<file path="src/rtl/jedro_1_wb_arbiter_if.sv">
// Write-back bus between the ALU/LSU producers, decode issue port and the
// register-file arbiter, including the pending-write scoreboard.
interface jedro_1_wb_arbiter_if #(
    parameter int DATA_WIDTH     = 32,
    parameter int REG_ADDR_WIDTH = 5
);
    localparam int NUM_REGISTERS = 2 ** REG_ADDR_WIDTH;

    logic                      alu_valid_i;
    logic [REG_ADDR_WIDTH-1:0] alu_addr_i;
    logic [DATA_WIDTH-1:0]     alu_data_i;
    logic                      alu_ready_o;

    logic                      lsu_valid_i;
    logic [REG_ADDR_WIDTH-1:0] lsu_addr_i;
    logic [DATA_WIDTH-1:0]     lsu_data_i;
    logic                      lsu_ready_o;

    logic                      wpc_we_o;
    logic [REG_ADDR_WIDTH-1:0] wpc_addr_o;
    logic [DATA_WIDTH-1:0]     wpc_data_o;

    logic                      issue_valid_i;
    logic [REG_ADDR_WIDTH-1:0] issue_addr_i;
    logic [NUM_REGISTERS-1:0]  busy_o;

    modport slave (
        input  alu_valid_i, alu_addr_i, alu_data_i,
        output alu_ready_o,
        input  lsu_valid_i, lsu_addr_i, lsu_data_i,
        output lsu_ready_o,
        output wpc_we_o, wpc_addr_o, wpc_data_o,
        input  issue_valid_i, issue_addr_i,
        output busy_o
    );

    modport master (
        output alu_valid_i, alu_addr_i, alu_data_i,
        input  alu_ready_o,
        output lsu_valid_i, lsu_addr_i, lsu_data_i,
        input  lsu_ready_o,
        input  wpc_we_o, wpc_addr_o, wpc_data_o,
        output issue_valid_i, issue_addr_i,
        input  busy_o
    );
endinterface

</file>
<file path="src/rtl/jedro_1_wb_arbiter.sv">
// Round-robin write-back arbiter between ALU and LSU feeding one register-file
// write port, plus a scoreboard of registers awaiting write-back.
module jedro_1_wb_arbiter #(
    parameter int DATA_WIDTH     = 32,
    parameter int REG_ADDR_WIDTH = 5
) (
    input logic                clk_i,
    input logic                rst_i,
    jedro_1_wb_arbiter_if.slave wb
);
    localparam int NUM_REGISTERS = 2 ** REG_ADDR_WIDTH;

    typedef enum logic {
        GRANT_ALU = 1'b0,
        GRANT_LSU = 1'b1
    } grant_e;

    grant_e                    last_grant;
    logic                      alu_ready;
    logic                      lsu_ready;
    logic                      accept;
    logic [REG_ADDR_WIDTH-1:0] sel_addr_p0;
    logic [DATA_WIDTH-1:0]     sel_data_p0;
    logic [NUM_REGISTERS-1:0]  set_mask;
    logic [NUM_REGISTERS-1:0]  clr_mask;
    logic [NUM_REGISTERS-1:0]  busy_next;

    logic                      wpc_we_p1;
    logic [REG_ADDR_WIDTH-1:0] wpc_addr_p1;
    logic [DATA_WIDTH-1:0]     wpc_data_p1;
    logic [NUM_REGISTERS-1:0]  busy_p1;

    // One-hot of a register index; x0 never appears in the scoreboard.
    function automatic logic [NUM_REGISTERS-1:0] reg_mask(
        input logic                      en,
        input logic [REG_ADDR_WIDTH-1:0] addr
    );
        reg_mask = '0;
        if (en && (addr != '0)) begin
            reg_mask[addr] = 1'b1;
        end
    endfunction

    // Stage p0: grant and select; contention goes to whoever was not granted last.
    always_comb begin
        alu_ready   = !rst_i && wb.alu_valid_i &&
                      (!wb.lsu_valid_i || (last_grant == GRANT_LSU));
        lsu_ready   = !rst_i && wb.lsu_valid_i &&
                      (!wb.alu_valid_i || (last_grant == GRANT_ALU));
        accept      = alu_ready || lsu_ready;
        sel_addr_p0 = lsu_ready ? wb.lsu_addr_i : wb.alu_addr_i;
        sel_data_p0 = lsu_ready ? wb.lsu_data_i : wb.alu_data_i;
        set_mask    = reg_mask(wb.issue_valid_i, wb.issue_addr_i);
        clr_mask    = reg_mask(wpc_we_p1, wpc_addr_p1);
        busy_next   = (busy_p1 & ~clr_mask) | set_mask;
    end

    // Stage p1: registered write port and scoreboard.
    always_ff @(posedge clk_i) begin
        if (rst_i) begin
            last_grant  <= GRANT_ALU;
            wpc_we_p1   <= 1'b0;
            wpc_addr_p1 <= '0;
            wpc_data_p1 <= '0;
            busy_p1     <= '0;
        end else begin
            wpc_we_p1 <= accept && (sel_addr_p0 != '0);
            if (accept) begin
                last_grant  <= lsu_ready ? GRANT_LSU : GRANT_ALU;
                wpc_addr_p1 <= sel_addr_p0;
                wpc_data_p1 <= sel_data_p0;
            end
            busy_p1 <= busy_next;
        end
    end

    assign wb.alu_ready_o = alu_ready;
    assign wb.lsu_ready_o = lsu_ready;
    assign wb.wpc_we_o    = wpc_we_p1;
    assign wb.wpc_addr_o  = wpc_addr_p1;
    assign wb.wpc_data_o  = wpc_data_p1;
    assign wb.busy_o      = busy_p1;

endmodule

</file>
<file path="src/flat_wrapper.sv">
// flat-port wrapper written by rule: the top's interface ports become plain ports
module jedro_1_wb_arbiter_flat 
#(
    parameter int DATA_WIDTH     = 32,
    parameter int REG_ADDR_WIDTH = 5
)
  (clk_i, rst_i, wb_alu_valid_i, wb_alu_addr_i, wb_alu_data_i, wb_alu_ready_o, wb_lsu_valid_i, wb_lsu_addr_i, wb_lsu_data_i, wb_lsu_ready_o, wb_wpc_we_o, wb_wpc_addr_o, wb_wpc_data_o, wb_issue_valid_i, wb_issue_addr_i, wb_busy_o);
  jedro_1_wb_arbiter_if #(.DATA_WIDTH(DATA_WIDTH), .REG_ADDR_WIDTH(REG_ADDR_WIDTH)) wb_i ();
  input logic clk_i;
  input logic rst_i;
  input wire logic [$bits(wb_i.alu_valid_i)-1:0] wb_alu_valid_i;
  input wire logic [$bits(wb_i.alu_addr_i)-1:0] wb_alu_addr_i;
  input wire logic [$bits(wb_i.alu_data_i)-1:0] wb_alu_data_i;
  output wire logic [$bits(wb_i.alu_ready_o)-1:0] wb_alu_ready_o;
  input wire logic [$bits(wb_i.lsu_valid_i)-1:0] wb_lsu_valid_i;
  input wire logic [$bits(wb_i.lsu_addr_i)-1:0] wb_lsu_addr_i;
  input wire logic [$bits(wb_i.lsu_data_i)-1:0] wb_lsu_data_i;
  output wire logic [$bits(wb_i.lsu_ready_o)-1:0] wb_lsu_ready_o;
  output wire logic [$bits(wb_i.wpc_we_o)-1:0] wb_wpc_we_o;
  output wire logic [$bits(wb_i.wpc_addr_o)-1:0] wb_wpc_addr_o;
  output wire logic [$bits(wb_i.wpc_data_o)-1:0] wb_wpc_data_o;
  input wire logic [$bits(wb_i.issue_valid_i)-1:0] wb_issue_valid_i;
  input wire logic [$bits(wb_i.issue_addr_i)-1:0] wb_issue_addr_i;
  output wire logic [$bits(wb_i.busy_o)-1:0] wb_busy_o;
  assign wb_i.alu_valid_i = wb_alu_valid_i;
  assign wb_i.alu_addr_i = wb_alu_addr_i;
  assign wb_i.alu_data_i = wb_alu_data_i;
  assign wb_alu_ready_o = wb_i.alu_ready_o;
  assign wb_i.lsu_valid_i = wb_lsu_valid_i;
  assign wb_i.lsu_addr_i = wb_lsu_addr_i;
  assign wb_i.lsu_data_i = wb_lsu_data_i;
  assign wb_lsu_ready_o = wb_i.lsu_ready_o;
  assign wb_wpc_we_o = wb_i.wpc_we_o;
  assign wb_wpc_addr_o = wb_i.wpc_addr_o;
  assign wb_wpc_data_o = wb_i.wpc_data_o;
  assign wb_i.issue_valid_i = wb_issue_valid_i;
  assign wb_i.issue_addr_i = wb_issue_addr_i;
  assign wb_busy_o = wb_i.busy_o;
  jedro_1_wb_arbiter #(.DATA_WIDTH(DATA_WIDTH), .REG_ADDR_WIDTH(REG_ADDR_WIDTH)) u_core (.clk_i(clk_i), .rst_i(rst_i), .wb(wb_i));
endmodule
</file>
<file path="config.mk">
export PLATFORM = asap7
export DESIGN_NAME = jedro_1_wb_arbiter_flat
export DESIGN_NICKNAME = d
export VERILOG_FILES = /design/src/rtl/jedro_1_wb_arbiter_if.sv /design/src/rtl/jedro_1_wb_arbiter.sv /design/src/flat_wrapper.sv
export SDC_FILE = /design/constraint.sdc
export NUM_CORES = 1
export LEC_CHECK = 0
export ABC_AREA = 1
export BUFFER_PORTS_ARGS = -buffer_cell BUFx4_ASAP7_75t_R
export CORE_ASPECT_RATIO = 1.25
export CORE_MARGIN = 0.75
export CORE_UTILIZATION = 25
export CORNER = BC
export DETAILED_ROUTE_END_ITERATION = 12
export HOLD_SLACK_MARGIN = 3.0
export PLACE_DENSITY = 0.6
export SYNTH_ARGS = -nofsm -noshare
export SYNTH_HDL_FRONTEND = slang
export SYNTH_SLANG_ARGS = --single-unit
</file>
<file path="constraint.sdc">
# times in ps, capacitances in fF
create_clock -name clk_i -period 160 [get_ports clk_i]
set_clock_uncertainty 5 [all_clocks]
set_input_delay 8 -clock clk_i [delete_from_list [all_inputs] [get_ports clk_i]]
set_output_delay 8 -clock clk_i [all_outputs]
set_load 1 [all_outputs]
</file>
==> summary.md, run 1 <==
| Metric | Value |
|---|---|
| M2 GRT Util | between 10% and 20% |
| Busiest grt layer | M2 |
| DR vias/cell | between 5 and 6 |
| Final setup fails | 25 |
| Pleak | around 58 nW |
| Clock Latency Late Sink | around 48 ps |
| Final period util | 104% |
| Main synth FF type | DFFHQNx1 |
| RePlAce Congestion | between 0.5 and 0.6 |
| Mapped Nets | ~570 |
| Die Ht | around 18 um |
| Seq/Total Area, Yosys | 35.9% |
| Synth cell types | 27 |
| Syn. warnings | 1 |
| Final slew viol count | 0 |
| Tot GR Track Use | under 10% |
| DR iter-0 viols | just under 80 |
| Storage cell area | between 20 and 25 um^2 |
| Antenna viol nets, final | 0 |
| Register bit total from synthesis | 70 |
| Cell count after synthesis | slightly below 500 |
| Worst EP arrival | roughly 200 ps |
| CP startpoint kind | flop |
| Drc violations | 0 |
| WS Path Type | reg2reg |
| Yosys top cell area share | approximately 36% |
| Avg WL per Cell | about 1.8 um |
| Die X | approximately 15 um |
| Critical Path RT | 195 ps |
| CTS Buffer Depth | 2 |
| IO buf count | 154 |
| CTS Root Cell | BUFx4 |
| Area growth from synthesis to layout | 57.4% |
| Min-delay worst type | in2reg |
| Worst Tran Pin Value | 97.5 ps |
| Hold Vio Cnt, Final | 0 |
| Die area | approximately 280 um^2 |
| GR Util M4 | about 3.6% |
| Hold Path Sink | u_core.wb.wpc_we_o$_SDFF_PP0_ |
| Most area-hungry cell type in the Yosys netlist | DFFHQNx1 |
| H-tree depth | 3 |
| CTS Buf Count | 9 |
| Synthesized area | between 50 and 60 um^2 |
| Post-DP HPWL | 1.14 mm |
| # Max-Cap Violations | 0 |
| Reg2reg end | u_core.wb.wpc_data_o[1]$_SDFFE_PP0P_ |
| Hold path depth | 4 |
| RSZ-0062 raised after global routing | yes |
| Most common cell after layout, fill and taps aside | BUFx4 |
| Hold Path Origin | rst_i |
| Layout Utilization | 39.8% |
| Outcome | finished, violations left |
| Grt M3 use | ~15% |
| Worst r2r path cells | 7 |
| Worst IR Drop VDD | 6.42 mV |
| Largest net degree at the start of global routing | 39 |
| CTS tree | built |
| Row count | 62 |
| Reg clk slew, reported paths | roughly 19 ps |
| Share of cells above drive strength 1 | a little over half |
| Cell Pwr Density | between 20,000 and 25,000 mW/mm^2 |
| Boundary pin count | between 150 and 200 |
| Critical Path Sink Type | flop |
| Clk sink count | 70 |
| Most frequent cells in the layout | BUFx4 (162), BUFx2 (129), INVx1 (80) |
| Global route overflow | 0 |
| CP max FO | 25 |
| Minimum clock period | 166 ps |
| FILL cells | around 1.1k |
| Setup slack after layout | -5.84 ps |
| Failing checks | negative setup slack |
| Vias in the first global route | ~5.2k |
| Area of the multi-input gates | just over 30 um^2 |
| Asr flop ratio synth | 0% |
| First-pass GRT wire length | roughly 2.5 mm |
| Pre-CTS WS | approximately 2.5 ps |
| R2r setup slk | -6 ps |
| First-pass DRT Iterations | 3 |
| Diodes inserted | 0 |
| Avg Inst Size Synth | around 0.12 um^2 |
| Max-slew headroom | between 60% and 70% |
| Fmax | about 6.0 GHz |
| Synth area leaders | DFFHQNx1 (36%), OA21x2 (14%), NAND2x1 (7.1%), AND3x1 (6.8%), AOI21x1 (6.8%) |
| Core ar. | 225 um^2 |
| Initial Utilization | roughly 25% |
| Vias | 5,364 |
| Nets | approximately 870 |
| R2r startpoint | u_core.last_grant$_SDFFE_PP0P_ |
| WL final | 1.62 mm |
cells by family (layout without fill, tap and decap cells):
| family | after synthesis | after routing | synth area share, % |
|---|---|---|---|
| buffers and inverters | 116 | 420 | 11.1 |
| DFF | 70 | 70 | 35.9 |
| other | 1 | 1 | 0.0769 |
| AOI/OAI and AO/OA | 177 | 177 | 32.2 |
| and+or+nand+nor | 125 | 125 | 20.7 |
metrics by stage:
stage | instance area [um^2] | hold WS [ps] | TNS [ps] | std cells | power (mW)
after global routing | 89.6 | 3.61 | -172 | 917 | 1.92
final | 89.6 | 3.62 | -59.6 | 917 | 1.87
after detailed placement | 76.5 | 34.0 | 0 | 763 | 1.17
after floorplan | 56.9 | 11.1 | -101 | 489 | 0.997
after global placement | 76.5 | 33.9 | 0 | 763 | 1.18
after CTS | 89.1 | 3.05 | -52.6 | 913 | 1.87
worst max-delay path by stage:
stage	cells past startpoint	startpoint	to
2_1_floorplan	6	u_core.last_grant$_SDFFE_PP0P_	u_core.wb.wpc_data_o[19]$_SDFFE_PP0P_
3_3_place_gp	7	u_core.last_grant$_SDFFE_PP0P_	u_core.wb.wpc_we_o$_SDFF_PP0_
3_5_place_dp	7	u_core.last_grant$_SDFFE_PP0P_	u_core.wb.wpc_we_o$_SDFF_PP0_
4_1_cts	6	u_core.last_grant$_SDFFE_PP0P_	wb_lsu_ready_o
5_1_grt	9	u_core.last_grant$_SDFFE_PP0P_	u_core.wb.wpc_we_o$_SDFF_PP0_
6_report	7	u_core.last_grant$_SDFFE_PP0P_	u_core.wb.wpc_data_o[1]$_SDFFE_PP0P_
synthesized netlist by cell type (2+ instances only):
library cell,instances
AO21x1,41
NAND2x1,46
BUFx3,5
OAI21x1,25
NAND3x1,3
OA21x2,76
INVx2,2
BUFx2,23
BUFx6f,3
AND2x2,2
AND4x1,5
OR5x1,6
AND3x1,44
NOR2x1,5
OR4x1,8
INVx1,82
AOI21x1,33
NAND2x2,2
DFFHQNx1,70
report_power, final:
part,internal (mW),switching [mW]
Combinational,0.302,0.220
Sequential,0.697,0.0131
Clock,0.359,0.277
flip-flops by register name (all words and copies together) (netlist names):
| name | count |
|---|---|
| u_core.wb.wpc_data_o | 32 |
| u_core.wb.busy_o | 31 |
| u_core.wb.wpc_addr_o | 5 |
| u_core.last_grant | 1 |
| u_core.wb.wpc_we_o | 1 |
final cells by class:
type	count	share of cell area (%)
Tap cell	124	4.04
Clock inverter	4	0.407
Sequential cell	70	22.8
Inverter	85	4.27
Multi-Input combinational cell	302	33.7
Timing Repair Buffer	319	32.5
Clock buffer	12	2.26
Tie cell	1	0.0488
per-layer routing:
| metal | vias to the layer above | part of all wire, % | routed length (um) |
|---|---|---|---|
| M1 | 2221 | - | - |
| M2 | 2765 | 37 | 607 |
| M3 | 309 | 49 | 786 |
| M4 | 69 | 11 | 174 |
| M5 | 0 | 3.1 | 50 |
| M6 | 0 | 0 | 0 |
| M7 | - | 0 | 0 |
timing repair:
item                                   in CTS  in global routing
endpoints found under the hold margin      70                  0
setup endpoints to repair                   3                 45
pin swaps                                   4                  2
gates resized for setup                    12                  1
hold buffers                              129                  0
setup buffers                               5                  4
critical path: stages (launching register included):
cell	delay [ps]
DFFHQNx1	43
INVx2	10
NAND2x2	11
BUFx3	17
BUFx12f	15
AND3x1	21
AO21x1	13
OA21x2	15
No activity file was read; power rests on OpenSTA's default activity.
==> inputs of run 2 (changes only) <==
- ABC_AREA: 1 -> unset
==> summary.md, run 2 <==
| Metric | Value |
|---|---|
| Outcome | finished, violations left (unchanged) |
| Failing checks | negative setup slack (unchanged) |
| Hold Vio Cnt, Final | 0 (unchanged) |
| Max FFs per register | 32 (unchanged) |
| CP max FO | 2 (was 25) |
| First-pass GRT wire length | 2.48 mm (was 2.55 mm) |
| Final period util | 110% (was 104%) |
| Boundary pin count | 156 (unchanged) |
| Syn. warnings | 1 (unchanged) |
| CTS Buf Count | 9 (unchanged) |
| Antenna viol nets, final | 0 (unchanged) |
| Synth cell types | 24 (was 27) |
| Main synth FF type | DFFHQNx1 (unchanged) |
| Row count | 59 (was 62) |
| Diodes inserted | 0 (unchanged) |
| Min-delay worst type | in2reg (unchanged) |
| Pre-CTS WS | 1.89 ps (was 2.53 ps) |
| Yosys top cell area share | 39.5% (was 35.9%) |
| Setup Total Neg Slack | -345 ps (was -59.6 ps) |
| Setup slack after layout | -16.6 ps (was -5.84 ps) |
| Final slew viol count | 0 (unchanged) |
| Die Ht | 17.6 um (was 18.4 um) |
| Cell count after synthesis | 427 (was 489) |
| WL final | 1.70 mm (was 1.62 mm) |
| RePlAce Congestion | 0.553 (was 0.549) |
| Die area | 252 um^2 (was 275 um^2) |
| CTS Buffer Depth | 2 (unchanged) |
| Layout Utilization | 43.3% (was 39.8%) |
| Count leader, synth | INVx1 (unchanged) |
| Asr flop ratio synth | 0% (unchanged) |
| RSZ-0062 raised after global routing | yes (unchanged) |
| Cell Pwr Density | 19,900 mW/mm^2 (was 20,900 mW/mm^2) |
| Most area-hungry cell type in the Yosys netlist | DFFHQNx1 (unchanged) |
| Worst Tran Pin Value | 104 ps (was 97.5 ps) |
| Most frequent cells in the layout | BUFx2 (204), BUFx4 (161), INVx1 (77) (was BUFx4 (162), BUFx2 (129), INVx1 (80)) |
| Mapped Nets | 511 (was 573) |
| CTS tree | built (unchanged) |
| Most common cell after layout, fill and taps aside | BUFx2 (was BUFx4) |
| Final setup fails | 40 (was 25) |
| Worst IR Drop VDD | 5.73 mV (was 6.42 mV) |
| Clk sink count | 70 (unchanged) |
| H-tree depth | 3 (unchanged) |
| Synthesized area | 51.7 um^2 (was 56.9 um^2) |
| CTS Root Cell | BUFx4 (unchanged) |
| Max-slew headroom | 67.5% (was 69.5%) |
| Avg WL per Cell | 1.85 um (was 1.77 um) |
| Post-DP HPWL | 1.10 mm (was 1.14 mm) |
| Worst EP arrival | 164 ps (was 201 ps) |
| Post-Place Cells | 689 (was 763) |
| Area growth from synthesis to layout | 71.4% (was 57.4%) |
| Global route overflow | 0 (unchanged) |
| Minimum clock period | 177 ps (was 166 ps) |
| DR vias/cell | 5.98 (was 5.85) |
| Final instance area | 88.6 um^2 (was 89.6 um^2) |
| Pleak | 55.5 nW (was 58.4 nW) |
| Critical Path RT | 147 ps (was 195 ps) |
| WS Path Type | reg2out (was reg2reg) |
| Final std cells w/o fill | 919 (was 917) |
| Clock Latency Late Sink | 47 ps (was 48 ps) |
| # Max-Cap Violations | 0 (unchanged) |
| Critical Path Sink Type | output pin (was flop) |
| Vias in the first global route | 5,170 (was 5,202) |
| Synth area leaders | DFFHQNx1 (39%), NAND2x1 (9.0%), AOI21x1 (7.9%), OA211x2 (7.4%), OA21x2 (6.7%) (was DFFHQNx1 (36%), OA21x2 (14%), NAND2x1 (7.1%), AND3x1 (6.8%), AOI21x1 (6.8%)) |
| Largest net degree at the start of global routing | 34 (was 39) |
| Initial Utilization | 25.2% (was 25.3%) |
| Drc violations | 0 (unchanged) |
| Vias | 5,498 (was 5,364) |
| Nets | 880 (was 872) |
| Share of cells above drive strength 1 | 61.4% (was 53.7%) |
| Reg clk slew, reported paths | 18 ps (was 19 ps) |
| Register bit total from synthesis | 70 (unchanged) |
| Commonest cells in the synthesized netlist | INVx1 (79), DFFHQNx1 (70), NAND2x1 (53) (was INVx1 (82), OA21x2 (76), DFFHQNx1 (70)) |
| Placed cell areas | 70.4 um^2 (was 76.5 um^2) |
| IO buf count | 154 (unchanged) |
| CP startpoint kind | flop (unchanged) |
| Tot GR Track Use | 7.60% (was 7.24%) |
| Die X | 14.4 um (was 15.0 um) |
| Fmax | 5.66 GHz (was 6.03 GHz) |
| DR iter-0 viols | 72 (was 77) |
| Core ar. | 205 um^2 (was 225 um^2) |
| First-pass DRT Iterations | 5 (was 3) |
| Avg Inst Size Synth | 0.121 um^2 (was 0.116 um^2) |
| Seq/Total Area, Yosys | 39.5% (was 35.9%) |
[run 2: cell count changes after synthesis, sizes merged, moves of 6 or more]
cell   delta
OA211    +32
BUF       -6
AND2     +11
OAI21    -25
OA21     -42
AND3     -28
AO21     -11
OR3       +6
[run 2: cells by family (layout without fill, tap and decap cells)]
| kind of cell | count (synthesis) | in the layout | share of synthesized area (%) |
|---|---|---|---|
| and+or+nand+nor | 110 | 110 | 19.5 |
| AOI/OAI and AO/OA | 139 | 139 | 29.9 |
| buffers and inverters | 107 | 481 | 11.1 |
| DFF | 70 | 70 | 39.5 |
| other | 1 | 1 | 0.0846 |
[run 2: layout make-up]
cell class	count	area, um^2
Fill cell	891	116
Timing Repair Buffer	383	33.4
Multi-Input combinational cell	249	25.6
Sequential cell	70	20.4
Inverter	82	3.72
Tap cell	118	3.44
Clock buffer	15	1.92
Clock inverter	1	0.0729
Tie cell	1	0.0437
[run 2: critical path, stage by stage (launching register included)]
cell	delay [ps]
DFFHQNx1	41
BUFx3	18
INVx2	5
AO211x2	22
BUFx6f	14
INVx5	4
BUFx6f	11
[run 2: through the flow]
step | power [mW] | hold WS [ps]
4_1_cts | 1.72 | -11.9
6_report | 1.77 | 8.08
5_1_grt | 1.81 | 6.03
3_3_place_gp | 1.11 | 25.5
2_1_floorplan | 0.945 | 8.57
3_5_place_dp | 1.11 | 25.6
[run 2: worst paths after layout]
check | from | end | slack, ps | cells after the start
max | u_core.last_grant$_SDFFE_PP0P_ | wb_lsu_ready_o | -17 | 6
min | rst_i | u_core.wb.wpc_we_o$_SDFF_PP0_ | 8 | 4
max reg2reg | u_core.last_grant$_SDFFE_PP0P_ | u_core.wb.wpc_data_o[18]$_SDFFE_PP0P_ | -13 | 7
min reg2reg | u_core.wb.busy_o[18]$_SDFF_PP0_ | u_core.wb.busy_o[18]$_SDFF_PP0_ | 41 | 2
[run 2: timing repair]
item | in CTS | in global routing
hold buffers | 143 | 60
hold endpoints to repair | 70 | 35
pin swaps | 2 | 0
setup buffers | 8 | 3
gates resized for setup | 13 | 5
gates cloned | 0 | 1
endpoints found under the setup margin | 3 | 43
[run 2: where the power goes]
part / internal (mW) / total (mW) / switching, mW
registers: 0.696 / 0.726 / 0.0305
logic: 0.309 / 0.492 / 0.183
clock network: 0.301 / 0.547 / 0.247
total: 1.31 / 1.77 / 0.461
[run 2: metal layers]
metal | vias to the layer above | GRT usage [%] | wire [um] | share of wire [%]
M1 | 2151 | - | - | -
M2 | 2856 | 15.8 | 594 | 35
M3 | 431 | 16.1 | 867 | 51
M4 | 60 | 3.31 | 196 | 12
M5 | 0 | 1.62 | 43 | 2.5
M6 | 0 | 0 | 0 | 0
M7 | - | 0 | 0 | 0
==> inputs of run 3 (changes only) <==
- CELL_PAD_IN_SITES_DETAIL_PLACEMENT: unset -> 0
- CELL_PAD_IN_SITES_GLOBAL_PLACEMENT: unset -> 1
- PLACE_DENSITY: 0.6 -> 0.72
==> summary.md, run 3 (synthesis gave the netlist of run 2 again) <==
| Metric | Value |
|---|---|
| Row count | 59 (unchanged) |
| IO buf count | 154 (unchanged) |
| Worst EP arrival | 166 ps (was 164 ps) |
| Failing checks | negative setup slack (unchanged) |
| Boundary pin count | 156 (unchanged) |
| Hold Path Origin | wb_issue_addr_i[3] (was rst_i) |
| WS Path Type | reg2out (unchanged) |
| Diodes inserted | 0 (unchanged) |
| RePlAce Congestion | 0.578 (was 0.553) |
| WL final | 1.63 mm (was 1.70 mm) |
| Final setup fails | 40 (unchanged) |
| Vias in the first global route | 5,043 (was 5,170) |
| Antenna viol nets, final | 0 (unchanged) |
| Pleak | 55.6 nW (was 55.5 nW) |
| FILL cells | 967 (was 891) |
| Most common cell after layout, fill and taps aside | BUFx2 (unchanged) |
| Post-DP HPWL | 1.13 mm (was 1.10 mm) |
| CTS tree | built (unchanged) |
| CTS Buffer Depth | 2 (unchanged) |
| Clock Latency Late Sink | 48 ps (was 47 ps) |
| Share of cells above drive strength 1 | 61.4% (unchanged) |
| # Max-Cap Violations | 0 (unchanged) |
| Core ar. | 205 um^2 (unchanged) |
| CP max FO | 3 (was 2) |
| Reg2reg end | u_core.wb.wpc_data_o[16]$_SDFFE_PP0P_ (was u_core.wb.wpc_data_o[18]$_SDFFE_PP0P_) |
| Critical Path RT | 147 ps (about the same) |
| Die area | 252 um^2 (unchanged) |
| Setup slack after layout | -19.2 ps (was -16.6 ps) |
| Largest net degree at the start of global routing | 32 (was 34) |
| DR iter-0 viols | 57 (was 72) |
| Minimum clock period | 179 ps (was 177 ps) |
| Nets | 880 (unchanged) |
| Fmax | 5.58 GHz (was 5.66 GHz) |
| Worst IR Drop VDD | 6.33 mV (was 5.73 mV) |
| Max-slew headroom | 65.8% (was 67.5%) |
| First-pass GRT wire length | 2.41 mm (was 2.48 mm) |
| Outcome | finished, violations left (unchanged) |
| RSZ-0062 raised after global routing | yes (unchanged) |
| H-tree depth | 3 (unchanged) |
| CTS Root Cell | BUFx4 (unchanged) |
| Total power | 1.78 mW (was 1.77 mW) |
| CP startpoint kind | flop (unchanged) |
| Critical-path cell list | AND2x2, OR3x1, BUFx6f, INVx3, BUFx6f (was BUFx3, INVx2, AO211x2, BUFx6f, INVx5, BUFx6f) |
| R2r startpoint | u_core.last_grant$_SDFFE_PP0P_ (unchanged) |
| Worst Tran Pin Value | 109 ps (was 104 ps) |
| Max FFs per register | 32 (unchanged) |
| Min-delay worst type | in2reg (unchanged) |
| Hold Path Sink | u_core.wb.busy_o[27]$_SDFF_PP0_ (was u_core.wb.wpc_we_o$_SDFF_PP0_) |
| Clk sink count | 70 (unchanged) |
| Most frequent cells in the layout | BUFx2 (203), BUFx4 (161), INVx1 (77) (was BUFx2 (204), BUFx4 (161), INVx1 (77)) |
| First-pass DRT Iterations | 2 (was 5) |
| Drc violations | 0 (unchanged) |
| Critical Path Sink Type | output pin (unchanged) |
| Reg clk slew, reported paths | 20 ps (was 18 ps) |
| Critical path launch point | u_core.last_grant$_SDFFE_PP0P_ (unchanged) |
| Tot GR Track Use | 7.52% (was 7.60%) |
| Worst r2r path cells | 7 (unchanged) |
| Final slew viol count | 0 (unchanged) |
| Vias | 5,345 (was 5,498) |
| Die Ht | 17.6 um (unchanged) |
| Initial Utilization | 25.2% (unchanged) |
| Hold Vio Cnt, Final | 0 (unchanged) |
| DR vias/cell | 5.82 (was 5.98) |
| Hold path depth | 5 (was 4) |
| Area growth from synthesis to layout | 71.5% (was 71.4%) |
| CTS Buf Count | 9 (unchanged) |
| Final period util | 112% (was 110%) |
| Global route overflow | 0 (unchanged) |
| Die X | 14.4 um (unchanged) |
| WHS | 5.90 ps (was 8.08 ps) |
| Crit path largest cell delay | 43 ps (was 41 ps) |
| Most numerous cell on the critical path | BUFx6f (unchanged) |
| Avg WL per Cell | 1.77 um (was 1.85 um) |
| Cell Pwr Density | 20,000 mW/mm^2 (was 19,900 mW/mm^2) |
| Slowest stage cell, crit path | DFFHQNx1 (unchanged) |
| R2r setup slk | -16 ps (was -13 ps) |
## run 3: timing repair
| item | 4_1_cts | 5_1_grt |
|---|---|---|
| hold endpoints to repair | 70 | 35 |
| setup buffers | 6 | 4 |
| hold buffers | 144 | 59 |
| endpoints found under the setup margin | 3 | 34 |
| gates cloned | 0 | 0 |
| resized for setup | 12 | 7 |
| pin swaps | 2 | 2 |
## run 3: through the flow
| stage | util, % | std cells | cell area, um^2 | setup WS, ps | TNS (ps) |
|---|---|---|---|---|---|
| 2_1_floorplan | - | 427 | 51.7 | 3.46 | 0 |
| 3_3_place_gp | 34.4 | 690 | 70.4 | 4.70 | 0 |
| 3_5_place_dp | 34.4 | 690 | 70.4 | 3.11 | 0 |
| 4_1_cts | 40.9 | 856 | 83.8 | -22.2 | -39.9 |
| 5_1_grt | 43.3 | 919 | 88.6 | -24.2 | -542 |
| 6_report | 43.3 | 919 | 88.6 | -19.2 | -438 |
## run 3: critical path: cells and delay by family, from the launching register on
kind                   cells  cell delay [ps]
DFF                        1               43
and+or+nand+nor            2               43
buffers and inverters      3               31
## run 3: layer usage
layer | track usage, % | wire, um | vias to the layer above
M7 | 0 | 0 | -
M6 | 0 | 0 | 0
M5 | 1.93 | 43 | 0
M4 | 3.93 | 205 | 57
M3 | 15.8 | 802 | 395
M2 | 14.9 | 576 | 2742
M1 | - | - | 2151
## run 3: worst max path at each step
stage / slack, ps / to
after floorplan: 3 / u_core.wb.wpc_data_o[19]$_SDFFE_PP0P_
after global placement: 5 / u_core.wb.wpc_we_o$_SDFF_PP0_
after detailed placement: 3 / u_core.wb.wpc_we_o$_SDFF_PP0_
after CTS: -22 / wb_alu_ready_o
after global routing: -24 / wb_alu_ready_o
final: -19 / wb_alu_ready_o
## run 3: cell type report
| type | instances | area [um^2] | area share, % |
|---|---|---|---|
| Multi-Input combinational cell | 249 | 25.5 | 28.8 |
| Timing Repair Buffer | 383 | 33.5 | 37.8 |
| Clock inverter | 5 | 0.452 | 0.510 |
| Tie cell | 1 | 0.0437 | 0.0494 |
| Inverter | 82 | 3.72 | 4.19 |
| Sequential cell | 70 | 20.4 | 23.0 |
| Clock buffer | 11 | 1.59 | 1.79 |
| Tap cell | 118 | 3.44 | 3.88 |
## run 3: power breakdown
| part | switching [mW] | internal [mW] | total (mW) | leakage, nW |
|---|---|---|---|---|
| registers | 0.0297 | 0.694 | 0.724 | 11.3 |
| clock network | 0.281 | 0.281 | 0.561 | 1.71 |
| logic | 0.181 | 0.310 | 0.491 | 42.6 |
